File: config.mk
export PLATFORM = asap7
export DESIGN_NAME = regfile_param_flat
export DESIGN_NICKNAME = d
export VERILOG_FILES = /design/src/rtl/regfile_param_if.sv /design/src/rtl/regfile_param.sv /design/src/flat_wrapper.sv
export SDC_FILE = /design/constraint.sdc
export NUM_CORES = 1
export LEC_CHECK = 0
export ABC_AREA = 1
export BUFFER_PORTS_ARGS = -buffer_cell BUFx2_ASAP7_75t_R
export CORE_ASPECT_RATIO = 1.75
export CORE_MARGIN = 1.5
export CORE_UTILIZATION = 31
export CORNER = TC
export CTS_BUF_LIST = BUFx8_ASAP7_75t_R
export DETAILED_ROUTE_END_ITERATION = 10
export PLACE_DENSITY_LB_ADDON = 0.25
export SLEW_MARGIN = 20
export SYNTH_ARGS = -nofsm -noshare
export SYNTH_HDL_FRONTEND = slang
export SYNTH_SLANG_ARGS = --single-unit
File: constraint.sdc
# times in ps, capacitances in fF
create_clock -name clk -period 238 [get_ports clk]
set_input_delay 47.6 -clock clk [delete_from_list [all_inputs] [get_ports clk]]
set_output_delay 47.6 -clock clk [all_outputs]
set_load 2 [all_outputs]
File: src/rtl/regfile_param_if.sv
// Register file bus: general read/write ports, stack pointer control and
// status register update lines shared by the datapath and the register file.
interface regfile_param_if #(
  parameter int DATA_W = 8,
  parameter int SEL_W  = 2
);
  logic              wr_en;
  logic [SEL_W-1:0]  wr_sel;
  logic [DATA_W-1:0] wr_data;
  logic [SEL_W-1:0]  rd_a_sel;
  logic [DATA_W-1:0] rd_a_data;
  logic [SEL_W-1:0]  rd_b_sel;
  logic [DATA_W-1:0] rd_b_data;
  logic [1:0]        sp_op;
  logic [DATA_W-1:0] sp_wdata;
  logic [DATA_W-1:0] sp;
  logic [DATA_W+7:0] stack_addr;
  logic              sp_wrap;
  logic              p_load;
  logic [7:0]        p_wdata;
  logic [7:0]        flag_we;
  logic [7:0]        flag_in;
  logic [7:0]        p;

  modport master (
    output wr_en, wr_sel, wr_data, rd_a_sel, rd_b_sel,
           sp_op, sp_wdata, p_load, p_wdata, flag_we, flag_in,
    input  rd_a_data, rd_b_data, sp, stack_addr, sp_wrap, p
  );

  modport slave (
    input  wr_en, wr_sel, wr_data, rd_a_sel, rd_b_sel,
           sp_op, sp_wdata, p_load, p_wdata, flag_we, flag_in,
    output rd_a_data, rd_b_data, sp, stack_addr, sp_wrap, p
  );
endinterface

File: src/rtl/regfile_param.sv
// Parametrised CPU register file: general registers with two read ports,
// stack pointer with push/pull sequencing, and masked-update status register.
module regfile_param #(
  parameter int                DATA_W     = 8,
  parameter int                NUM_REGS   = 3,
  parameter int                SEL_W      = 2,
  parameter bit                BYPASS     = 1'b1,
  parameter logic [DATA_W-1:0] SP_RESET   = 8'hFD,
  parameter logic [7:0]        P_RESET    = 8'h24,
  parameter logic [7:0]        STACK_PAGE = 8'h01
) (
  input  logic           clk,
  input  logic           reset,
  regfile_param_if.slave bus
);

  localparam logic [1:0] SP_HOLD = 2'b00;
  localparam logic [1:0] SP_PUSH = 2'b01;
  localparam logic [1:0] SP_PULL = 2'b10;
  localparam logic [1:0] SP_LOAD = 2'b11;

  logic [DATA_W-1:0] regs [NUM_REGS];
  logic [DATA_W-1:0] sp_q;
  logic [DATA_W-1:0] sp_next;
  logic [DATA_W-1:0] stack_byte;
  logic              wrap_q;
  logic              wrap_next;
  logic [7:0]        p_q;
  logic              wr_in_range;
  logic [DATA_W-1:0] rd_a;
  logic [DATA_W-1:0] rd_b;

  // General register write; out-of-range selects match no register
  always_ff @(posedge clk) begin
    for (int unsigned i = 0; i < NUM_REGS; i++) begin
      if (!reset)
        regs[i] <= '0;
      else if (bus.wr_en && bus.wr_sel == SEL_W'(i))
        regs[i] <= bus.wr_data;
    end
  end

  // Read ports: unselected/out-of-range give 0, optional same-cycle bypass
  always_comb begin
    rd_a        = '0;
    rd_b        = '0;
    wr_in_range = 1'b0;
    for (int unsigned i = 0; i < NUM_REGS; i++) begin
      if (bus.rd_a_sel == SEL_W'(i)) rd_a = regs[i];
      if (bus.rd_b_sel == SEL_W'(i)) rd_b = regs[i];
      if (bus.wr_sel == SEL_W'(i))   wr_in_range = 1'b1;
    end
    if (BYPASS && bus.wr_en && wr_in_range) begin
      if (bus.wr_sel == bus.rd_a_sel) rd_a = bus.wr_data;
      if (bus.wr_sel == bus.rd_b_sel) rd_b = bus.wr_data;
    end
  end

  // Stack pointer next value, effective stack byte and wrap detection
  always_comb begin
    sp_next    = sp_q;
    stack_byte = sp_q;
    wrap_next  = 1'b0;
    case (bus.sp_op)
      SP_PUSH: begin
        sp_next   = sp_q - DATA_W'(1);
        wrap_next = (sp_q == '0);
      end
      SP_PULL: begin
        sp_next    = sp_q + DATA_W'(1);
        stack_byte = sp_q + DATA_W'(1);
        wrap_next  = (sp_q == '1);
      end
      SP_LOAD: sp_next = bus.sp_wdata;
      SP_HOLD: sp_next = sp_q;
      default: sp_next = sp_q;
    endcase
  end

  // Stack pointer and wrap pulse registers
  always_ff @(posedge clk) begin
    if (!reset) begin
      sp_q   <= SP_RESET;
      wrap_q <= 1'b0;
    end else begin
      sp_q   <= sp_next;
      wrap_q <= wrap_next;
    end
  end

  // Status register: whole load wins over per-flag mask; bit 5 is pinned high
  always_ff @(posedge clk) begin
    if (!reset)
      p_q <= P_RESET | 8'h20;
    else if (bus.p_load)
      p_q <= bus.p_wdata | 8'h20;
    else
      p_q <= (p_q & ~bus.flag_we) | (bus.flag_in & bus.flag_we) | 8'h20;
  end

  assign bus.rd_a_data  = rd_a;
  assign bus.rd_b_data  = rd_b;
  assign bus.sp         = sp_q;
  assign bus.stack_addr = {STACK_PAGE, stack_byte};
  assign bus.sp_wrap    = wrap_q;
  assign bus.p          = p_q;

endmodule

File: src/flat_wrapper.sv
// flat-port wrapper written by rule: the top's interface ports become plain ports
module regfile_param_flat 
#(
  parameter int                DATA_W     = 8,
  parameter int                NUM_REGS   = 3,
  parameter int                SEL_W      = 2,
  parameter bit                BYPASS     = 1'b1,
  parameter logic [DATA_W-1:0] SP_RESET   = 8'hFD,
  parameter logic [7:0]        P_RESET    = 8'h24,
  parameter logic [7:0]        STACK_PAGE = 8'h01
)
  (clk, reset, bus_wr_en, bus_wr_sel, bus_wr_data, bus_rd_a_sel, bus_rd_b_sel, bus_sp_op, bus_sp_wdata, bus_p_load, bus_p_wdata, bus_flag_we, bus_flag_in, bus_rd_a_data, bus_rd_b_data, bus_sp, bus_stack_addr, bus_sp_wrap, bus_p);
  regfile_param_if #(.DATA_W(DATA_W), .SEL_W(SEL_W)) bus_i ();
  input  logic clk;
  input  logic reset;
  input wire logic [$bits(bus_i.wr_en)-1:0] bus_wr_en;
  input wire logic [$bits(bus_i.wr_sel)-1:0] bus_wr_sel;
  input wire logic [$bits(bus_i.wr_data)-1:0] bus_wr_data;
  input wire logic [$bits(bus_i.rd_a_sel)-1:0] bus_rd_a_sel;
  input wire logic [$bits(bus_i.rd_b_sel)-1:0] bus_rd_b_sel;
  input wire logic [$bits(bus_i.sp_op)-1:0] bus_sp_op;
  input wire logic [$bits(bus_i.sp_wdata)-1:0] bus_sp_wdata;
  input wire logic [$bits(bus_i.p_load)-1:0] bus_p_load;
  input wire logic [$bits(bus_i.p_wdata)-1:0] bus_p_wdata;
  input wire logic [$bits(bus_i.flag_we)-1:0] bus_flag_we;
  input wire logic [$bits(bus_i.flag_in)-1:0] bus_flag_in;
  output wire logic [$bits(bus_i.rd_a_data)-1:0] bus_rd_a_data;
  output wire logic [$bits(bus_i.rd_b_data)-1:0] bus_rd_b_data;
  output wire logic [$bits(bus_i.sp)-1:0] bus_sp;
  output wire logic [$bits(bus_i.stack_addr)-1:0] bus_stack_addr;
  output wire logic [$bits(bus_i.sp_wrap)-1:0] bus_sp_wrap;
  output wire logic [$bits(bus_i.p)-1:0] bus_p;
  assign bus_i.wr_en = bus_wr_en;
  assign bus_i.wr_sel = bus_wr_sel;
  assign bus_i.wr_data = bus_wr_data;
  assign bus_i.rd_a_sel = bus_rd_a_sel;
  assign bus_i.rd_b_sel = bus_rd_b_sel;
  assign bus_i.sp_op = bus_sp_op;
  assign bus_i.sp_wdata = bus_sp_wdata;
  assign bus_i.p_load = bus_p_load;
  assign bus_i.p_wdata = bus_p_wdata;
  assign bus_i.flag_we = bus_flag_we;
  assign bus_i.flag_in = bus_flag_in;
  assign bus_rd_a_data = bus_i.rd_a_data;
  assign bus_rd_b_data = bus_i.rd_b_data;
  assign bus_sp = bus_i.sp;
  assign bus_stack_addr = bus_i.stack_addr;
  assign bus_sp_wrap = bus_i.sp_wrap;
  assign bus_p = bus_i.p;
  regfile_param #(.DATA_W(DATA_W), .NUM_REGS(NUM_REGS), .SEL_W(SEL_W), .BYPASS(BYPASS), .SP_RESET(SP_RESET), .P_RESET(P_RESET), .STACK_PAGE(STACK_PAGE)) u_core (.clk(clk), .reset(reset), .bus(bus_i));
endmodule
==> impl_metrics.env, run 1 <==
export IMPL_powerDensity_nw_per_um2=9854
export IMPL_cp_start_kind="register"
export IMPL_holdPathStages=2
export IMPL_clk_pin_slew_ps=17
export IMPL_holdPathEnd="u_core.regs[1][2]"
export IMPL_cp_slowest_cell="DFFHQNx2"
export IMPL_place_hpwl_um=911.1
export IMPL_clock_sinks=40
export IMPL_die_area_um2=217.6
export IMPL_initial_core_util=0.3186
export IMPL_synthCells=363
export IMPL_diodes=0
export IMPL_ir_worst_vdd_mv=3.400
export IMPL_final_cell_count_no_fill=606
export IMPL_min_period_ps=284.5
export IMPL_grt_max_degree=15
export IMPL_synth_area_um2=42.14
export IMPL_dr_wl_m4_um=66
export IMPL_gr_total_overflow=0
export IMPL_grt_pass1_wl_um=1748
export IMPL_die_h_um=18.42
export IMPL_yosys_warnings=1
export IMPL_fin_skew_ps=1.816
export IMPL_rows=56
export IMPL_regToRegStartpoint="u_core.bus.sp[3]"
export IMPL_postRouteAntennaNets=0
export IMPL_syn_area_per_cell_um2=0.1161
export IMPL_insertion_delay_ps=48
export IMPL_r2r_end="u_core.bus.sp_wrap"
export IMPL_fin_crit_sh=1.195
export IMPL_grt_pass1_vias=3562
export IMPL_rr_worst_depth=8
export IMPL_fin_nets=545
export IMPL_cpLargestDelayFamily="flip-flops"
export IMPL_wl_m2_um=322
export IMPL_final_layout_size_suffix_gt1_frac=0.4555
export IMPL_boundaryPins=101
export IMPL_layout_area_overhead_vs_synth_pct=39.45
export IMPL_hold_start="bus_wr_data[2]"
export IMPL_num_vias=3426
export IMPL_arrival_ps=237
export IMPL_gp_congestion=0.5365
export IMPL_finalSetupViolations=28
export IMPL_drt_total_wl_um=1106
export IMPL_pre_cts_ws_ps=-22.74
export IMPL_p_leak_nw=55.62
export IMPL_cts_root_buffer="BUFx8"
export IMPL_crit_fanout=5
export IMPL_max_stage_delay_ps=73
export IMPL_drtPass1Iterations=2
export IMPL_synthSimpleGateAreaFrac=0.2550
export IMPL_critPathBufInv=2
export IMPL_seq_area_frac_synth=0.2768
export IMPL_drc=0
export IMPL_path_cells="NOR2x2 -> NAND2x2 -> INVx2 -> AO21x1 -> OAI22x1 -> BUFx3"
export IMPL_cts_hold_buffers=0
export IMPL_m3_length_um=654
export IMPL_synth_xor_xnor_area_share=0.02284
export IMPL_max_cap_violations=0
export IMPL_cts_max_level=2
export IMPL_ys_seq_elements=40
export IMPL_hold_violations=0
export IMPL_rsz0062_at_grt="yes"
export IMPL_top_layer="M5"
export IMPL_relSlewSlack=0.7220
export IMPL_grt_total_usage=0.06274
export IMPL_coreArea_um2=132.3
export IMPL_crit_type="reg -> out"
export IMPL_maxSlewViolCount=0
export IMPL_cts_buffers=5
export IMPL_synthAdderAreaFrac=0
export IMPL_hp_class="in -> reg"
export IMPL_synth_compound_area_frac=0.3145
export IMPL_cts_tree="done"
export IMPL_post_drt_wl_per_cell_um=1.825
export IMPL_fmax_ghz=3.515
export IMPL_crit_required_ps=190
export IMPL_vias_per_cell=5.653
export IMPL_cts_max_path_buffers=2
export IMPL_synth_comb_area_leader="compound AO/OA/AOI/OAI gates"
export IMPL_die_w_um=11.81
export IMPL_drt_iter0_drc=31
export IMPL_port_buffer_count=88
export IMPL_critPathCaptureType="output port"
export IMPL_ff2ff_setup_slack_ps=-8
export IMPL_status="finished with violations"
export IMPL_synth_distinct_cells=32
export IMPL_worst_slew_pin_slew_ps=88.96
export IMPL_violations="setup timing"
export IMPL_dp_cells=570
export IMPL_worst_slack_ps=-46.47
power breakdown:
part | switching, mW | internal, mW | total (mW) | leakage (nW)
sequential | 0.00809 | 0.213 | 0.221 | 8.97
combinational | 0.102 | 0.110 | 0.212 | 45.3
clock | 0.0709 | 0.0752 | 0.146 | 1.35
routing by layer:
| metal | GRT usage | up-vias |
|---|---|---|
| M1 | - | 1449 |
| M2 | 0.09862 | 1782 |
| M3 | 0.1562 | 140 |
| M4 | 0.01783 | 55 |
| M5 | 0.02620 | 0 |
| M6 | 0 | 0 |
| M7 | 0 | - |
per-stage QoR:
stage                       util  power (mW)  hold WS (ps)  cell area [um2]  setup TNS, ps
after global placement    0.3955      0.4018         64.84            52.31         -316.1
after floorplan                -      0.3517         56.47            42.44              0
after global routing      0.4442      0.5988         25.53            58.76         -764.0
after CTS                 0.4296      0.5699         25.24            56.82         -552.9
after detailed placement  0.3955      0.4033         65.34            52.31         -354.2
final                     0.4442      0.5790         27.28            58.76         -554.2
worst max path at each step:
stage,depth (start not counted),endpoint,start
finish,6,bus_stack_addr[5],u_core.bus.sp[2]
global route,6,bus_stack_addr[7],u_core.bus.sp[3]
CTS,6,bus_stack_addr[5],u_core.bus.sp[1]
detailed placement,7,bus_rd_b_data[5],bus_rd_b_sel[0]
global placement,7,bus_rd_b_data[5],bus_rd_b_sel[0]
floorplan,5,bus_stack_addr[7],u_core.bus.sp[0]
cell usage in the layout (no fill, tap or decap), drive strengths merged:
master	Yosys	final
NAND2	26	26
OAI22	5	5
OA211	6	6
DFFHQN	40	40
OAI21	14	14
AO22	33	33
XNOR2	1	1
AO21	37	37
OA21	9	9
OR3	10	10
AND3	14	14
BUF	26	147
NAND3	1	1
AND2	12	12
TIEHI	1	2
INV	63	66
XOR2	5	5
AO221	8	8
TIELO	1	7
AOI21	4	4
NOR2	47	47
worst register-to-register path, delay by kind of cell (launching register included):
kind | cells | stage delay [ps]
buf+inv | 2 | 53
compound gates | 1 | 24
simple gates | 5 | 99
flops | 1 | 68
Yosys cell counts:
cell type | n | area (um2)
BUFx3 | 4 | 0.3499
NOR2x2 | 12 | 1.750
AO21x2 | 5 | 0.5103
AND3x1 | 14 | 1.225
OR3x1 | 10 | 0.8748
NAND2x2 | 5 | 0.7290
BUFx2 | 15 | 1.094
NAND2x1 | 21 | 1.837
AND2x2 | 11 | 0.9623
INVx4 | 1 | 0.08748
OA211x2 | 6 | 0.6998
TIEHIx1 | 1 | 0.04374
AND2x4 | 1 | 0.1458
DFFHQNx1 | 40 | 11.66
OAI21x1 | 14 | 1.633
BUFx6f | 5 | 0.7290
OAI22x1 | 5 | 0.7290
BUFx12f | 1 | 0.2624
NOR2x1 | 35 | 3.062
INVx5 | 1 | 0.1021
AO221x1 | 8 | 1.166
OA21x2 | 9 | 0.9185
INVx1 | 60 | 2.624
BUFx4f | 1 | 0.1166
NAND3x1 | 1 | 0.1604
AOI21x1 | 4 | 0.4666
XOR2x2 | 5 | 0.8019
TIELOx1 | 1 | 0.04374
AO21x1 | 32 | 2.799
INVx2 | 1 | 0.05832
XNOR2x2 | 1 | 0.1604
AO22x1 | 33 | 4.330
cells by family (layout without fill, tap and decap cells):
group	Yosys count	count (layout)
buf+inv	89	213
flops	40	40
simple gates	110	110
xor+xnor	6	6
other cells	2	9
compound gates	116	116
flip-flops by register name, indices dropped and copies added, names as in the netlist:
name / cells
u_core.bus.sp_wrap: 1
u_core.bus.p: 7
u_core.regs: 24
u_core.bus.sp: 8
area by class of cell:
| class | count | area, um2 |
|---|---|---|
| Fill cell | 733 | 73.51 |
| Multi-Input combinational cell | 232 | 25.19 |
| Timing Repair Buffer | 142 | 14.01 |
| Sequential cell | 40 | 11.68 |
| Tap cell | 112 | 3.266 |
| Inverter | 63 | 3.164 |
| Clock buffer | 5 | 0.8748 |
| Tie cell | 9 | 0.3937 |
| Clock inverter | 3 | 0.1750 |
repair_timing:
item                                    CTS  global route
setup buffers                            16            10
pin swaps                                21            14
endpoints found under the setup margin   27            34
cloned                                    2             0
resized for setup                        64            29
(Power assumes the default switching activity.)
==> run 2: changes to the inputs <==
==> constraint.sdc (replaced) <==
# times in ps, capacitances in fF
create_clock -name clk -period 330 [get_ports clk]
set_input_delay 66 -clock clk [delete_from_list [all_inputs] [get_ports clk]]
set_output_delay 66 -clock clk [all_outputs]
set_load 2 [all_outputs]
==> impl_metrics.env, run 2 (same netlist as run 1, synthesis figures left out) <==
export IMPL_hp_class="in -> reg"
export IMPL_fin_nets=503
export IMPL_clock_sinks=40
export IMPL_largest_register="u_core.regs"
export IMPL_final_cell_mix="BUFx2 (88), INVx1 (61), NOR2x1 (35), DFFHQNx1 (35), AO22x1 (33)"
export IMPL_grt_total_usage=0.05885
export IMPL_coreArea_um2=132.3
export IMPL_min_period_ps=319.7
export IMPL_grt_pass1_vias=3341
export IMPL_hold_start="bus_wr_data[4]"
export IMPL_worst_slew_pin_slew_ps=110.3
export IMPL_gr_total_overflow=0
export IMPL_setup_tns_final_ps=0
export IMPL_powerDensity_nw_per_um2=7459
export IMPL_postRouteAntennaNets=0
export IMPL_final_common_cell="BUFx2"
export IMPL_drc=0
export IMPL_final_util=0.3916
export IMPL_crit_fanout=5
export IMPL_crit_type="reg -> out"
export IMPL_cts_max_path_buffers=2
export IMPL_startpoint="u_core.bus.sp[0]"
export IMPL_cts_root_buffer="BUFx8"
export IMPL_diodes=0
export IMPL_rsz0062_at_grt="no"
export IMPL_place_hpwl_um=897.3
export IMPL_cts_max_level=2
export IMPL_cts_tree="done"
export IMPL_num_vias=3335
export IMPL_fmax_ghz=3.128
export IMPL_max_cap_violations=0
export IMPL_rows=56
export IMPL_pre_cts_ws_ps=20.24
export IMPL_fin_crit_sh=0.9689
export IMPL_grt_max_degree=17
export IMPL_final_layout_size_suffix_gt1_frac=0.3761
export IMPL_boundaryPins=101
export IMPL_initial_core_util=0.3186
export IMPL_dp_cells=553
export IMPL_placed_area_um2=50.42
export IMPL_grt_pass1_wl_um=1642
export IMPL_fin_skew_ps=2.035
export IMPL_regToRegStartpoint="u_core.bus.sp[0]"
export IMPL_cts_buffers=5
export IMPL_finalSetupViolations=0
export IMPL_crit_required_ps=264
export IMPL_die_area_um2=217.6
export IMPL_worst_slack_ps=10.27
export IMPL_drt_total_wl_um=1054
export IMPL_status="complete, no violations"
export IMPL_critPathCaptureType="output port"
export IMPL_relSlewSlack=0.6553
export IMPL_layout_area_overhead_vs_synth_pct=22.94
export IMPL_hold_violations=0
export IMPL_vias_per_cell=5.913
export IMPL_ir_worst_vdd_mv=2.478
export IMPL_drtPass1Iterations=3
export IMPL_hold_ws_ps=45.19
export IMPL_cp_start_kind="register"
export IMPL_gp_congestion=0.5450
export IMPL_final_area_um2=51.80
export IMPL_cts_hold_buffers=0
export IMPL_arrival_ps=254
export IMPL_port_buffer_count=88
export IMPL_final_cell_count_no_fill=564
export IMPL_clk_pin_slew_ps=17
export IMPL_insertion_delay_ps=48
export IMPL_maxSlewViolCount=0
export IMPL_largest_reg_flops=24
export IMPL_die_w_um=11.81
export IMPL_totalPowerFinal_mw=0.3864
export IMPL_p_leak_nw=42.41
export IMPL_die_h_um=18.42
export IMPL_post_drt_wl_per_cell_um=1.869
export IMPL_drt_iter0_drc=45
run 2: metal layers:
layer | GRT usage | part of all wire | wire, um
M2 | 0.09250 | 0.30 | 317
M3 | 0.1408 | 0.56 | 592
M4 | 0.02154 | 0.071 | 75
M5 | 0.02748 | 0.065 | 69
M6 | 0 | 0 | 0
M7 | 0 | 0 | 0
run 2: cell type report:
| type | instances | area [um2] |
|---|---|---|
| Tap cell | 112 | 3.266 |
| Tie cell | 9 | 0.3937 |
| Inverter | 63 | 2.872 |
| Clock buffer | 5 | 0.8748 |
| Timing Repair Buffer | 100 | 7.523 |
| Sequential cell | 40 | 11.74 |
| Multi-Input combinational cell | 232 | 24.96 |
| Clock inverter | 3 | 0.1750 |
| Fill cell | 737 | 80.47 |
run 2: worst paths after layout:
check,end,slack [ps],cells past startpoint
max,bus_stack_addr[4],10,6
min,u_core.regs[1][4],45,2
max reg2reg,u_core.bus.sp[7],89,8
min reg2reg,u_core.regs[0][7],66,2
run 2: report_power, final:
| part | internal, mW | total (mW) | switching (mW) |
|---|---|---|---|
| clock | 0.0542 | 0.106 | 0.0513 |
| sequential | 0.154 | 0.162 | 0.00777 |
| combinational | 0.0543 | 0.119 | 0.0650 |
run 2: worst max-delay path, stage by stage (launching register included):
cell,delay [ps]
DFFHQNx2,69
NOR2x2,26
NAND2x2,25
INVx1,14
AO21x1,29
OAI22x1,14
BUFx2,26
run 2: timing repair:
action,CTS,global route
setup buffers,0,3
endpoints found under the setup margin,3,3
gates resized for setup,4,1
==> run 3: changes to the inputs <==
==> constraint.sdc (replaced) <==
# times in ps, capacitances in fF
create_clock -name clk -period 390 [get_ports clk]
set_input_delay 78 -clock clk [delete_from_list [all_inputs] [get_ports clk]]
set_output_delay 78 -clock clk [all_outputs]
set_load 2 [all_outputs]
==> impl_metrics.env, run 3 (same netlist as run 1, synthesis figures left out) <==
export IMPL_boundaryPins=101
export IMPL_powerDensity_nw_per_um2=6367
export IMPL_hp_class="in -> reg"
export IMPL_clk_pin_slew_ps=17
export IMPL_post_cts_setup_buffers=0
export IMPL_rsz0062_at_grt="no"
export IMPL_crit_type="reg -> out"
export IMPL_grt_busiest_layer="M3"
export IMPL_nFillCells=703
export IMPL_clock_sinks=40
export IMPL_fin_skew_ps=3.018
export IMPL_totalPowerFinal_mw=0.3254
export IMPL_grt_pass1_wl_um=1614
export IMPL_largest_reg_flops=24
export IMPL_fin_nets=496
export IMPL_place_hpwl_um=886.8
export IMPL_setup_tns_final_ps=0
export IMPL_crit_required_ps=312
export IMPL_final_cell_mix="BUFx2 (88), INVx1 (60), DFFHQNx1 (40), NOR2x1 (35), AO22x1 (33)"
export IMPL_vias_per_cell=5.952
export IMPL_cts_max_level=2
export IMPL_die_area_um2=217.6
export IMPL_grtUsagem4=0.01801
export IMPL_die_w_um=11.81
export IMPL_finalSetupViolations=0
export IMPL_final_area_um2=51.10
export IMPL_final_common_cell="BUFx2"
export IMPL_cts_buffers=5
export IMPL_grt_pass1_vias=3236
export IMPL_cts_max_path_buffers=2
export IMPL_grt_m3_usage=0.1366
export IMPL_fmax_ghz=2.770
export IMPL_cp_start_kind="register"
export IMPL_grt_use_m2=0.09502
export IMPL_max_cap_violations=0
export IMPL_worstSetupEndpoint="bus_stack_addr[5]"
export IMPL_post_drt_wl_per_cell_um=1.883
export IMPL_grt_max_degree=17
export IMPL_initial_core_util=0.3186
export IMPL_drt_total_wl_um=1049
export IMPL_layout_area_overhead_vs_synth_pct=21.28
export IMPL_p_leak_nw=41.20
export IMPL_insertion_delay_ps=49
export IMPL_postRouteAntennaNets=0
export IMPL_regToRegStartpoint="u_core.bus.sp[4]"
export IMPL_status="complete, no violations"
export IMPL_crit_fanout=7
export IMPL_cts_hold_buffers=0
export IMPL_r2r_end="u_core.bus.sp[7]"
export IMPL_arrival_ps=283
export IMPL_relSlewSlack=0.6686
export IMPL_largest_register="u_core.regs"
export IMPL_cts_resized=0
export IMPL_startpoint="u_core.bus.sp[2]"
export IMPL_hold_violations=0
export IMPL_rr_worst_depth=7
export IMPL_ir_worst_vdd_mv=2.191
export IMPL_grt_total_usage=0.05784
export IMPL_drtPass1Iterations=4
export IMPL_gp_congestion=0.5299
export IMPL_ff2ff_setup_slack_ps=141
export IMPL_die_h_um=18.42
export IMPL_critPathCaptureType="output port"
export IMPL_fin_crit_sh=0.9258
export IMPL_port_buffer_count=88
export IMPL_cts_tree="done"
export IMPL_final_layout_size_suffix_gt1_frac=0.3573
export IMPL_worst_slew_pin_slew_ps=106.1
export IMPL_gr_total_overflow=0
export IMPL_maxSlewViolCount=0
export IMPL_drc=0
export IMPL_cts_root_buffer="BUFx8"
export IMPL_coreArea_um2=132.3
export IMPL_placed_area_um2=50.01
export IMPL_rows=56
export IMPL_diodes=0
export IMPL_drt_iter0_drc=69
export IMPL_num_vias=3315
export IMPL_min_period_ps=361.1
-- run 3: cell count changes in the layout (fill, tap and decap cells not counted) --
cell      change
BUFx3         -6
DFFHQNx1      +5
DFFHQNx2      -5
BUFx6f        -1
INVx1         -1
INVx4         +1
-- run 3: how the worst min path moves through the flow --
stage	startpoint	endpoint	slack, ps	cells after the start
after CTS	bus_wr_data[5]	u_core.regs[0][5]	55	2
after global placement	u_core.regs[1][2]	u_core.regs[1][2]	65	2
final	bus_wr_data[5]	u_core.regs[1][5]	56	2
after floorplan	u_core.regs[2][7]	u_core.regs[2][7]	63	2
after global routing	bus_wr_data[5]	u_core.regs[0][5]	55	2
after detailed placement	u_core.regs[1][3]	u_core.regs[1][3]	65	2
-- run 3: final cells by class --
| cell class | count | area [um2] | area share |
|---|---|---|---|
| repair buffers | 93 | 6.853 | 0.1341 |
| clock buffers | 5 | 0.8748 | 0.01712 |
| multi-input cells | 232 | 24.96 | 0.4884 |
| clock inverters | 3 | 0.2187 | 0.004280 |
| well taps | 112 | 3.266 | 0.06391 |
| inverters | 63 | 2.872 | 0.05621 |
| tie cells | 9 | 0.3937 | 0.007703 |
| flip-flops and latches | 40 | 11.66 | 0.2282 |
-- run 3: metal layers --
layer,share of wire,wire (um)
M4,0.072,76
M6,0,0
M5,0.066,69
M7,0,0
M3,0.55,579
M2,0.31,324
-- run 3: stage by stage --
step                  util  worst slack (ps)  hold slack, ps  instances
global route        0.3864             18.37           55.14        557
detailed placement  0.3781             41.26           65.34        549
floorplan                -             102.5           63.36        370
CTS                 0.3864             27.93           55.16        557
finish              0.3864             28.93           56.17        557
global placement    0.3781             44.33           64.87        549
-- run 3: power by group --
group          switching, mW  internal (mW)  total, mW  leakage (nW)
registers            0.00791          0.130      0.138          8.92
logic                 0.0529         0.0437     0.0966          30.9
clock network         0.0446         0.0466     0.0912          1.42
total                  0.105          0.220      0.325          41.2
-- run 3: critical path: stages (launching register included) --
cell      delay [ps]
DFFHQNx1          95
NOR2x2            29
NAND2x2           24
INVx1             15
AO21x1            29
OAI22x1           14
BUFx2             27
